`config.mk`:
```
export PLATFORM = ihp-sg13g2
export DESIGN_NAME = rr_selector
export DESIGN_NICKNAME = d
export VERILOG_FILES = /design/src/rtl/rr_selector_pkg.sv /design/src/rtl/rr_arbiter.sv /design/src/rtl/rr_selector.sv
export SDC_FILE = /design/constraint.sdc
export NUM_CORES = 1
export LEC_CHECK = 0
export BUFFER_PORTS_ARGS = -buffer_cell sg13g2_buf_2
export CAP_MARGIN = 40
export CORE_MARGIN = 20
export CORE_UTILIZATION = 48
export DETAILED_ROUTE_END_ITERATION = 6
export GPL_TIMING_DRIVEN = 0
export PLACE_DENSITY = 0.87
export RECOVER_POWER = 100
export SYNTH_ARGS = -nofsm -noshare
export SYNTH_HDL_FRONTEND = slang
export SYNTH_HIERARCHICAL = 1
export SYNTH_SLANG_ARGS = --single-unit
```
`constraint.sdc`:
```
create_clock -name clk -period 2.1 [get_ports clk]
set_input_delay 0.42 -clock clk [delete_from_list [all_inputs] [get_ports clk]]
set_output_delay 0.42 -clock clk [all_outputs]
set_load 0.03 [all_outputs]
```
`src/rtl/rr_selector_pkg.sv`:
```
// rtl/rr_selector_pkg.sv - shared mode constants and index helper for rr_selector
package rr_selector_pkg;

  localparam logic MODE_FIXED = 1'b0;
  localparam logic MODE_RR    = 1'b1;

  function automatic int wrap_next(input int idx, input int n);
    return (idx + 1 >= n) ? 0 : idx + 1;
  endfunction

endpackage

```
`src/rtl/rr_arbiter.sv`:
```
// rtl/rr_arbiter.sv - round-robin priority search starting at ptr, wrapping at N-1
module rr_arbiter
  import rr_selector_pkg::*;
#(
  parameter int N    = 4,
  parameter int SELW = $clog2(N)
) (
  input  logic [N-1:0]    req,
  input  logic [SELW-1:0] ptr,
  output logic [N-1:0]    grant,
  output logic [SELW-1:0] grant_idx,
  output logic            any
);

  always_comb begin : search
    int idx;
    grant     = '0;
    grant_idx = '0;
    any       = 1'b0;
    idx       = 0;
    for (int i = 0; i < N; i++) begin
      idx = (int'(ptr) + i) % N;
      if (!any && req[SELW'(idx)]) begin
        any                = 1'b1;
        grant[SELW'(idx)]  = 1'b1;
        grant_idx          = SELW'(idx);
      end
    end
  end

endmodule

```
`src/rtl/rr_selector.sv`:
```
// rtl/rr_selector.sv - N-to-1 channel selector, fixed or round-robin, with registered output
module rr_selector
  import rr_selector_pkg::*;
#(
  parameter int WIDTH    = 8,
  parameter int CHANNELS = 4,
  parameter int SELW     = $clog2(CHANNELS)
) (
  input  logic                      clk,
  input  logic                      rst_n,
  input  logic                      mode,
  input  logic [SELW-1:0]           sel,
  input  logic [CHANNELS*WIDTH-1:0] in_data,
  input  logic [CHANNELS-1:0]       in_valid,
  output logic [CHANNELS-1:0]       in_ready,
  output logic [WIDTH-1:0]          out_data,
  output logic [SELW-1:0]           out_chan,
  output logic                      out_valid,
  input  logic                      out_ready
);

  logic [SELW-1:0]     ptr;
  logic [CHANNELS-1:0] arb_grant;
  logic [SELW-1:0]     arb_idx;
  logic                arb_any;
  logic [CHANNELS-1:0] fixed_vec;
  logic [CHANNELS-1:0] take;
  logic                loadable;
  logic                xfer;
  logic [WIDTH-1:0]    mux_data;
  logic [SELW-1:0]     mux_chan;

  rr_arbiter #(.N(CHANNELS), .SELW(SELW)) u_arb (
    .req       (in_valid),
    .ptr       (ptr),
    .grant     (arb_grant),
    .grant_idx (arb_idx),
    .any       (arb_any)
  );

  // rst_n gates loadable so in_ready is silent during reset even though out_valid=0
  assign loadable = rst_n & (~out_valid | out_ready);

  always_comb begin
    fixed_vec = '0;
    for (int k = 0; k < CHANNELS; k++) begin
      fixed_vec[k] = (sel == SELW'(k));
    end
  end

  always_comb begin
    in_ready = '0;
    if (loadable) begin
      if (mode == MODE_RR) begin
        in_ready = arb_any ? arb_grant : '0;
      end else begin
        in_ready = fixed_vec;
      end
    end
  end

  assign take = in_ready & in_valid;
  assign xfer = |take;

  // take is at most one-hot, so an OR-reduce mux is exact
  always_comb begin
    mux_data = '0;
    mux_chan = '0;
    for (int k = 0; k < CHANNELS; k++) begin
      if (take[k]) begin
        mux_data = mux_data | in_data[k*WIDTH +: WIDTH];
        mux_chan = mux_chan | SELW'(k);
      end
    end
  end

  always_ff @(posedge clk or negedge rst_n) begin
    if (!rst_n) begin
      out_data  <= '0;
      out_chan  <= '0;
      out_valid <= 1'b0;
      ptr       <= '0;
    end else if (xfer) begin
      out_data  <= mux_data;
      out_chan  <= mux_chan;
      out_valid <= 1'b1;
      if (mode == MODE_RR) begin
        ptr <= SELW'(wrap_next(int'(arb_idx), CHANNELS));
      end
    end else if (out_ready) begin
      out_valid <= 1'b0;
    end
  end

endmodule

```
==> summary.txt, run 1 <==
GRT
  – Grt total ovfl: 0
  – Global-route wire length before repair: 8.431 mm
  – Vias in the first global route: 1,251
  – Largest net degree at the start of global routing: 9
  – GRT Util Overall: 7.278%
  – Antenna violations before repair: 0

Run status
  – Status: complete, no violations

Final layout
  – Design area: 2491 um^2
  – Layout cell share with drive strength beyond 1: 28.37%
  – Non-filler cells, final: 208
  – Diode count: 0
  – Area Overhead vs Synth: 33.56%
  – Nets: 251

Drt
  – DRT Pass-1 Iters: 6
  – Drc violations: 0
  – Number of DRC markers in iteration 0: 135
  – Final WL: 5.486 mm
  – Via density: 6.058
  – Antenna-violating nets left: 0
  – Vias: 1,260
  – WL per Instance: 26.38 um

Die
  – Tapcells: 0
  – Die area: 10,470 um^2
  – Core area: 3511 um^2
  – Ports: 57
  – Die X-Extent: 102.3 um
  – Rows: 15
  – Die Y: 102.3 um
  – Initial Util: 53.13%

CTS
  – Htree depth: 1
  – CTS buffer count: 3
  – Clock Sinks: 13
  – Clk Tree Root Cell: buf_2
  – Clk slew on worst S/H paths: 0.07 ns
  – Clock Path Buffers: 2
  – Latest clock arrival within the worst-skew pair: 0.18 ns
  – Hold buffer count at CTS: 0
  – CTS tree: built

Yosys
  – Most used DFF post-synth: dfrbpq_1
  – Netlist area before placement: 1865 um^2
  – Sequential share of the synthesized area: 34.15%
  – Syn avg cell area: 14.13 um^2
  – FF+latch count, synth: 13
  – Unique cell type count in the Yosys netlist: 30
  – Mapped Cells: 132
  – Ys Warns: 4

Timing
  – Minimum clock period: 2.005 ns
  – Slew at the pin closest to its max-slew limit: 0.2437 ns
  – Slew Viols, Final: 0
  – Max-fanout violation count: 0
  – Headroom to the max-slew limit: 90.28%
  – Clk_skew: 0.009720 ns
  – Final period util: 95.49%
  – Hold Vio Cnt, Final: 0
  – Max Clk Rate: 498.7 MHz
  – Final setup fails: 0

Critical path
  – Peak fanout along the critical path: 8
  – Critical Path Source Type: flip-flop
  – Worst Path Required: 1.68 ns
  – CP Capture Type: output pin
  – CP max stage cell: dfrbpq_1
  – Worst path max stage delay: 0.20 ns
  – Kind of critical path: reg -> out
  – Critical-path cell list: buf_1, nand2_1, nand2_1, a221oi_1, nand3_1, o21ai_1, buf_1, buf_2, nor2b_1, buf_2
  – Worst endpoint data arrival time: 1.59 ns

Placed design
  – Inst Count DP: 202
  – HPWL Detailed: 4.663 mm
  – Port buffer count: 56
  – Placed cell area: 2475 um^2
  – GP Congestion: 0.5538

Power
  – Peak supply drop: 3.982 mV
  – Lkg Pwr: 76.04 nW
  – PwrDens: 349.9 nW/um^2

Flow run
  – Max-Cap Viols: 0

Hold path
  – Hold/Removal Path Class: reg -> reg
-- stage by stage --
step	hold slack, ns	util, %	setup slack [ns]	setup TNS (ns)	total power [W]
after floorplan	0.3171	-	0.4476	0	0.0006703
after global placement	0.2805	67.80	0.2684	0	0.0007768
after detailed placement	0.3011	70.49	-0.2287	-1.804	0.0008026
after CTS	0.3190	71.47	0.02508	0	0.0008822
after global routing	0.3353	70.96	-0.01172	-0.01172	0.0009112
final	0.3183	70.96	0.09471	0	0.0008717
-- per-layer routing --
layer,share of wire [%],vias to the layer above,track usage [%],wire length [um]
Metal1,-,638,-,-
Metal2,52,566,18.77,2858
Metal3,44,56,11.18,2392
Metal4,4.3,0,0.1840,235
Metal5,0,-,0,0
-- final cells by class --
cell class | count | area [um^2]
buffer | 11 | 108.9
clock buffer | 3 | 27.22
clock inverter | 1 | 5.443
fill | 191 | 1020
inverter | 9 | 50.80
multi-input combinational | 98 | 1051
sequential | 13 | 636.9
tie | 2 | 14.52
timing repair buffer | 71 | 596.9
-- critical path, delay by kind of cell, from the launching register on --
family,cells,cell delay (ns)
AOI/OAI and AO/OA,2,0.25
DFF,1,0.20
and+or+nand+nor,4,0.40
buffers and inverters,4,0.55
-- cells in the final DEF (no fill, tap or decap), types with 2 or more instances in the layout --
| cell | count |
|---|---|
| tielo | 2 |
| and3_1 | 2 |
| a22oi_1 | 3 |
| or2_1 | 2 |
| nor2b_1 | 2 |
| dfrbpq_1 | 13 |
| a21oi_1 | 4 |
| nand2b_1 | 3 |
| mux2_1 | 10 |
| buf_2 | 51 |
| nand3_1 | 37 |
| a221oi_1 | 5 |
| nand2_1 | 7 |
| o21ai_1 | 5 |
| nand2_2 | 2 |
| nand4_1 | 8 |
| inv_1 | 9 |
| buf_1 | 32 |
-- synth_stat cells, drive strengths merged, types with 2 or more instances --
cell | n | area, um^2
and3 | 2 | 25.40
buf | 11 | 108.9
nand2b | 4 | 41.73
inv | 9 | 50.80
nand2 | 9 | 72.58
nor2b | 3 | 30.84
mux2 | 10 | 181.4
a221oi | 5 | 72.58
nand4 | 8 | 87.09
o21ai | 5 | 45.36
dfrbpq | 13 | 636.9
or2 | 3 | 29.03
a21oi | 4 | 47.17
a22oi | 3 | 32.55
nand3 | 37 | 335.7
-- registers in the layout (all words and copies together) (netlist names) --
register / flops
out_chan: 2
out_data: 8
out_valid: 1
ptr: 2
-- where the power goes --
| part | total [W] | switching (W) | internal (W) |
|---|---|---|---|
| Clock | 0.0000851 | 0.0000547 | 0.0000303 |
| Sequential | 0.000452 | 0.0000264 | 0.000426 |
| Combinational | 0.000334 | 0.000195 | 0.000139 |
-- final timing paths --
check / start / end / slack, ns / depth (start not counted)
worst max-delay path: ptr[1] / in_ready[1] / 0.09 / 10
worst min-delay path: out_chan[1] / out_chan[1] / 0.32 / 2
worst max register to register: ptr[1] / out_data[0] / 0.16 / 13
worst min register to register: out_chan[1] / out_chan[1] / 0.32 / 2
max in group asynchronous: rst_n / out_valid / 1.29 / 3
min in group asynchronous: rst_n / ptr[1] / 0.46 / 1
-- repair_timing --
action | in CTS | in global routing
gates resized for setup | 1 | 2
setup endpoints to repair | 8 | 10
setup buffers | 0 | 2
pin swaps | 0 | 2
-- cell families (layout without fill, tap and decap cells) --
kind of cell | after synthesis | in the layout | share of synthesized area, %
and+or+nand+nor | 69 | 69 | 35.12
other | 1 | 2 | 0.3891
buffers and inverters | 20 | 95 | 8.561
DFF | 13 | 13 | 34.15
AOI/OAI and AO/OA | 18 | 18 | 11.28
muxes | 10 | 10 | 9.728
xor gates and xnor gates | 1 | 1 | 0.7783
(Power assumes the default switching activity.)
==> run 2: changes to the inputs <==
CORE_UTILIZATION = 26   (was 48)
CTS_BUF_LIST = sg13g2_buf_2   (was default)
PLACE_DENSITY = 0.55   (was 0.87)
RECOVER_POWER = 50   (was 100)
==> run 2 against run 1 <==
Net effect:
- via count shrank 5.5%
- sequential share of layout area down 0.15 points
- die area rose by 48%
- sequential power barely moved
- wire length increased by 5.4%
- combinational power barely moved
- non-clock buffer count shrank 1
- first-iteration DRC count decreased by 58%
- critical endpoint unchanged
==> summary.txt, run 2 (synthesis results as in run 1) <==
Final layout
  – Most frequent cells in the layout: 57 x buf_2, 37 x nand3_1, 25 x buf_1, 13 x dfrbpq_1, 10 x mux2_1 (was 51 x buf_2, 37 x nand3_1, 32 x buf_1, 13 x dfrbpq_1, 10 x mux2_1)
  – Storage element area: 636.9 um^2 (unchanged)
  – Largest Register: out_data (unchanged)
  – Final Core Density: 37.36% (was 70.96%)
  – Diode count: 0 (unchanged)
  – Max reg flops: 8 (unchanged)
  – Area of the multi-input gates: 1061 um^2 (was 1051 um^2)
  – Area Overhead vs Synth: 34.34% (was 33.56%)
  – Top flop regs: out_data x8, out_chan x2, ptr x2 (unchanged)
  – Nets: 250 (was 251)
  – Commonest non-fill, non-tap cell in the layout: buf_2 (unchanged)
  – Layout cell share with drive strength beyond 1: 32.37% (was 28.37%)
  – Fill count: 464 (was 191)

Critical path
  – Crit. Startpoint: ptr[1] (unchanged)
  – Worst endpoint data arrival time: 1.50 ns (was 1.59 ns)
  – Peak fanout along the critical path: 8 (unchanged)
  – Worst Reg-to-Reg Cells: 13 (unchanged)
  – FF-to-FF End: out_data[3] (was out_data[0])
  – Crit Reg-Reg Startpoint: ptr[1] (unchanged)
  – Worst path max stage delay: 0.20 ns (about the same)
  – CP Capture Type: output pin (unchanged)
  – Critical Path Source Type: flip-flop (unchanged)
  – Reg-to-reg slack, setup: 0.23 ns (was 0.16 ns)
  – Worst Path Required: 1.68 ns (about the same)
  – Critical-path cell list: buf_1, nand2_1, nand2_1, a221oi_1, nand3_1, o21ai_1, buf_1, buf_2, nor2b_1, buf_2 (unchanged)
  – Kind of critical path: reg -> out (unchanged)
  – CP max stage cell: dfrbpq_1 (unchanged)

Power
  – PwrDens: 347.0 nW/um^2 (was 349.9 nW/um^2)
  – Peak supply drop: 3.849 mV (was 3.982 mV)
  – Combinational cell fraction of total power: 38.6% (was 38.3%)
  – Reg power frac: 51.8% (was 51.9%)
  – Lkg Pwr: 270.5 nW (was 76.04 nW)
  – Clock share of power: 9.5% (was 9.8%)
  – Sw Ratio: 30.80% (was 31.66%)
  – Int Power: 0.0006014 W (was 0.0005957 W)
  – Sw Pwr: 0.0002679 W (was 0.0002759 W)

CTS
  – Clk Tree Root Cell: buf_2 (unchanged)
  – Clock Sinks: 13 (unchanged)
  – CTS buffer count: 3 (unchanged)
  – Clock Path Buffers: 2 (unchanged)
  – Latest clock arrival within the worst-skew pair: 0.18 ns (about the same)
  – Htree depth: 1 (unchanged)
  – Clk slew on worst S/H paths: 0.07 ns (about the same)
  – CTS tree: built (unchanged)

Die
  – Initial Util: 27.81% (was 53.13%)
  – Die area: 15,550 um^2 (was 10,470 um^2)
  – Ports: 57 (unchanged)
  – Rows: 21 (was 15)
  – Core area: 6706 um^2 (was 3511 um^2)
  – Die X-Extent: 124.7 um (was 102.3 um)
  – Tapcells: 0 (unchanged)
  – Die Y: 124.7 um (was 102.3 um)

Drt
  – DRT Pass-1 Iters: 4 (was 6)
  – Via density: 5.754 (was 6.058)
  – Antenna-violating nets left: 0 (unchanged)
  – Drc violations: 0 (unchanged)
  – Metal3 routed WL: 2.829 mm (was 2.392 mm)
  – Final WL: 5.781 mm (was 5.486 mm)
  – Metal2 Wirelength: 2.876 mm (was 2.858 mm)
  – WL per Instance: 27.93 um (was 26.38 um)
  – Vias: 1,191 (was 1,260)
  – Number of DRC markers in iteration 0: 57 (was 135)
  – Metal4 Wirelength: 74 um (was 235 um)

Timing
  – Final period util: 91.28% (was 95.49%)
  – Slew at the pin closest to its max-slew limit: 0.2468 ns (was 0.2437 ns)
  – RSZ-0062 raised after global routing: false
  – Minimum clock period: 1.917 ns (was 2.005 ns)
  – Max-fanout violation count: 0 (unchanged)
  – Headroom to the max-slew limit: 90.16% (was 90.28%)
  – Max Clk Rate: 521.7 MHz (was 498.7 MHz)
  – Final setup fails: 0 (unchanged)
  – Setup WS post-layout: 0.1832 ns (was 0.09471 ns)
  – Clk_skew: 0.006443 ns (was 0.009720 ns)
  – Slew Viols, Final: 0 (unchanged)
  – Hold Vio Cnt, Final: 0 (unchanged)

GRT
  – Global-route wire length before repair: 8.524 mm (was 8.431 mm)
  – Vias in the first global route: 1,273 (was 1,251)
  – Grt total ovfl: 0 (unchanged)
  – GRT Util Overall: 4.898% (was 7.278%)
  – Antenna violations before repair: 0 (unchanged)
  – Largest net degree at the start of global routing: 9 (unchanged)

Placed design
  – Setup Slack @ Placement: -0.2598 ns (was -0.2287 ns)
  – GP Congestion: 0.5620 (was 0.5538)
  – Port buffer count: 56 (unchanged)
  – HPWL Detailed: 4.862 mm (was 4.663 mm)

Flow run
  – Max-Cap Viols: 0 (unchanged)

Hold path
  – Hold/Removal Path Class: reg -> reg (unchanged)
  – Hold Crit Endpoint: out_chan[0] (was out_chan[1])
  – Hold Path Cell Cnt: 2 (unchanged)
  – Hold Startpoint: out_chan[0] (was out_chan[1])

Run status
  – Status: complete, no violations (unchanged)
==> run 2: cell types whose count changed in the layout (fill, tap and decap cells not counted), sizes merged <==
cell	delta
buf	-1
==> run 2: layout make-up <==
cell class,count,area share [%]
Buffer,11,4.345
Tie cell,2,0.5793
Clock buffer,3,1.086
Multi-Input combinational cell,98,42.36
Timing Repair Buffer,70,23.97
Clock inverter,1,0.2172
Sequential cell,13,25.42
Inverter,9,2.028
==> run 2: layer usage <==
| layer | track usage [%] | up-vias | share of wire, % |
|---|---|---|---|
| Metal4 | 0 | 0 | 1.3 |
| Metal2 | 11.59 | 538 | 50 |
| Metal3 | 8.377 | 14 | 49 |
| Metal1 | - | 639 | - |
| Metal5 | 0 | - | 0 |
==> run 2: how the worst max path moves through the flow <==
stage,endpoint,depth (start not counted)
floorplan,in_ready[1],7
global placement,out_data[5],11
detailed placement,out_data[0],13
CTS,out_data[3],13
global route,in_ready[1],10
finish,in_ready[1],10
==> run 2: power groups by stage <==
stage / sequential [W] / combinational (W) / clock (W)
after global routing: 0.000457 / 0.000362 / 0.0000933
final: 0.000451 / 0.000336 / 0.0000829
after CTS: 0.000452 / 0.000346 / 0.0000871
after floorplan: 0.000510 / 0.000160 / 0
after detailed placement: 0.000461 / 0.000344 / 0
after global placement: 0.000472 / 0.000319 / 0
==> run 2: critical path: cells and delay by family, from the launching register on <==
kind	cells	cell delay, ns
AO/OA/AOI/OAI	2	0.21
buffers and inverters	4	0.55
flip-flops	1	0.20
AND/OR/NAND/NOR	4	0.37
==> run 2: repair_timing <==
action / CTS / global route
pin swaps: 1 / 0
setup endpoints to repair: 8 / 10
hold buffers: 0 / 0
resized for setup: 0 / 3
setup buffers: 1 / 0
==> run 2: stage by stage <==
stage / cell area, um^2 / setup TNS (ns) / total power [W] / hold WS [ns] / cells
2_1_floorplan: 1872 / 0 / 0.0006703 / 0.3171 / 133
6_report: 2506 / 0 / 0.0008695 / 0.3072 / 207
3_5_place_dp: 2475 / -2.052 / 0.0008041 / 0.2910 / 202
3_3_place_gp: 2380 / 0 / 0.0007909 / 0.2828 / 189
4_1_cts: 2515 / 0 / 0.0008848 / 0.3182 / 207
5_1_grt: 2506 / 0 / 0.0009125 / 0.3368 / 207
==> run 3: changes to the inputs <==
BUFFER_PORTS_ARGS = -buffer_cell sg13g2_buf_4   (was -buffer_cell sg13g2_buf_2)
==> run 3 against run 2 <==
Net effect:
- worst setup slack got worse by 0.054 ns
- first-iteration DRC count up 1.8%
- design area is 11% higher
- global-route usage rose by 0.37 points
- critical path type unchanged
- largest power group unchanged
==> summary.txt, run 3 (synthesis results as in run 1) <==
Final layout
  – Most frequent cells in the layout: 50 x buf_4, 37 x nand3_1, 23 x buf_1, 13 x dfrbpq_1 (was 57 x buf_2, 37 x nand3_1, 25 x buf_1, 13 x dfrbpq_1, 10 x mux2_1)
  – Top flop regs: out_data x8, out_chan x2, ptr x2 (unchanged)
  – Largest Register: out_data (unchanged)
  – Diode count: 0 (unchanged)
  – Layout cell share with drive strength beyond 1: 33.33% (was 32.37%)
  – Non-filler cells, final: 207 (unchanged)
  – Commonest non-fill, non-tap cell in the layout: buf_4 (was buf_2)
  – Final Core Density: 41.40% (was 37.36%)
  – Area Overhead vs Synth: 48.83% (was 34.34%)
  – Nets: 250 (unchanged)
  – Max reg flops: 8 (unchanged)

CTS
  – Latest clock arrival within the worst-skew pair: 0.19 ns (was 0.18 ns)
  – Clock Path Buffers: 2 (unchanged)
  – Clk slew on worst S/H paths: 0.09 ns (was 0.07 ns)
  – Htree depth: 1 (unchanged)
  – Clock Sinks: 13 (unchanged)
  – Clk Tree Root Cell: buf_2 (unchanged)
  – Setup bufs post-CTS: 0 (was 1)
  – Hold buffer count at CTS: 0 (unchanged)
  – CTS tree: built (unchanged)
  – CTS buffer count: 3 (unchanged)

Critical path
  – Kind of critical path: reg -> out (unchanged)
  – Peak fanout along the critical path: 8 (unchanged)
  – Critical Path Source Type: flip-flop (unchanged)
  – Worst endpoint data arrival time: 1.55 ns (was 1.50 ns)
  – Worst Path Required: 1.68 ns (about the same)
  – CP Capture Type: output pin (unchanged)

Placed design
  – HPWL Detailed: 5.231 mm (was 4.862 mm)
  – Inst Count DP: 203 (was 202)
  – Port buffer count: 56 (unchanged)
  – GP Congestion: 0.5554 (was 0.5620)

Drt
  – Antenna-violating nets left: 0 (unchanged)
  – Max Used Layer: Metal4 (unchanged)
  – WL per Instance: 29.62 um (was 27.93 um)
  – Metal3 routed WL: 2.804 mm (was 2.829 mm)
  – Metal2 Wirelength: 3.216 mm (was 2.876 mm)
  – Metal4 Wirelength: 111 um (was 74 um)
  – Final WL: 6.131 mm (was 5.781 mm)
  – Number of DRC markers in iteration 0: 58 (was 57)
  – Via density: 5.899 (was 5.754)
  – DRT Pass-1 Iters: 4 (unchanged)
  – Vias: 1,221 (was 1,191)
  – Drc violations: 0 (unchanged)

Power
  – PwrDens: 327.7 nW/um^2 (was 347.0 nW/um^2)
  – Lkg Pwr: 260.6 nW (was 270.5 nW)
  – Final Power: 0.0009096 W (was 0.0008695 W)
  – Peak supply drop: 3.023 mV (was 3.849 mV)

Timing
  – Headroom to the max-slew limit: 90.90% (was 90.16%)
  – Clk_skew: 0.01529 ns (was 0.006443 ns)
  – Hold Vio Cnt, Final: 0 (unchanged)
  – Slew Viols, Final: 0 (unchanged)
  – Final setup fails: 0 (unchanged)
  – RSZ-0062 raised after global routing: false (unchanged)
  – Final period util: 93.87% (was 91.28%)
  – Total negative setup slack: 0 ns (unchanged)
  – Max Clk Rate: 507.3 MHz (was 521.7 MHz)
  – Slew at the pin closest to its max-slew limit: 0.2281 ns (was 0.2468 ns)
  – Minimum clock period: 1.971 ns (was 1.917 ns)
  – Max-fanout violation count: 0 (unchanged)
  – Final hold slack: 0.3153 ns (was 0.3072 ns)

Die
  – Tapcells: 0 (unchanged)
  – Die X-Extent: 124.7 um (unchanged)
  – Die area: 15,550 um^2 (unchanged)
  – Core area: 6706 um^2 (unchanged)
  – Rows: 21 (unchanged)
  – Ports: 57 (unchanged)
  – Die Y: 124.7 um (unchanged)
  – Initial Util: 27.81% (unchanged)

GRT
  – Vias in the first global route: 1,272 (was 1,273)
  – Grt total ovfl: 0 (unchanged)
  – Global-route wire length before repair: 9.100 mm (was 8.524 mm)
  – Largest net degree at the start of global routing: 9 (unchanged)
  – Antenna violations before repair: 0 (unchanged)
  – GRT Util Overall: 5.269% (was 4.898%)

Run status
  – Status: complete, no violations (unchanged)

Hold path
  – Hold/Removal Path Class: reg -> reg (unchanged)

Flow run
  – Max-Cap Viols: 0 (unchanged)
## run 3: final timing paths
check	cells past startpoint	endpoint	slack, ns	startpoint
max	10	in_ready[1]	0.13	ptr[1]
min	2	out_chan[1]	0.32	out_chan[1]
max reg2reg	13	out_data[6]	0.21	ptr[1]
min reg2reg	2	out_chan[1]	0.32	out_chan[1]
max in group asynchronous	3	out_data[0]	1.26	rst_n
min in group asynchronous	2	out_data[1]	0.63	rst_n
## run 3: metrics by stage
stage	worst slack [ns]	cell area [um^2]
final	0.1288	2776
after global routing	0.03442	2776
after CTS	0.02383	2821
after detailed placement	-0.2208	2787
after global placement	0.2375	2685
after floorplan	0.4476	1872
## run 3: critical path: stages, from the launching register on
cell	delay, ns
dfrbpq_1	0.20
buf_2	0.12
nand2_1	0.06
nand2_1	0.06
a221oi_1	0.16
nand3_1	0.11
o21ai_1	0.05
buf_1	0.12
buf_1	0.21
nor2b_1	0.16
buf_4	0.13
## run 3: layout make-up
cell class	instances	area, um^2
Inverter	9	50.80
Fill cell	444	3930
Timing Repair Buffer	70	870.9
Buffer	11	108.9
Tie cell	2	14.52
Clock buffer	3	27.22
Multi-Input combinational cell	98	1061
Clock inverter	1	5.443
Sequential cell	13	636.9
## run 3: power breakdown
group	switching (W)	internal (W)	total, W
logic	0.000195	0.000174	0.000369
clock network	0.0000584	0.0000304	0.0000890
registers	0.0000258	0.000425	0.000451
## run 3: metal layers
layer	global-route usage, %	vias up
Metal1	-	637
Metal2	13.00	558
Metal3	8.605	26
Metal4	0	0
Metal5	0	-
## run 3: what timing repair did
action | 4_1_cts | 5_1_grt
gates resized for setup | 1 | 3
cloned | 0 | 0
endpoints found under the setup margin | 8 | 10
pin swaps | 0 | 1
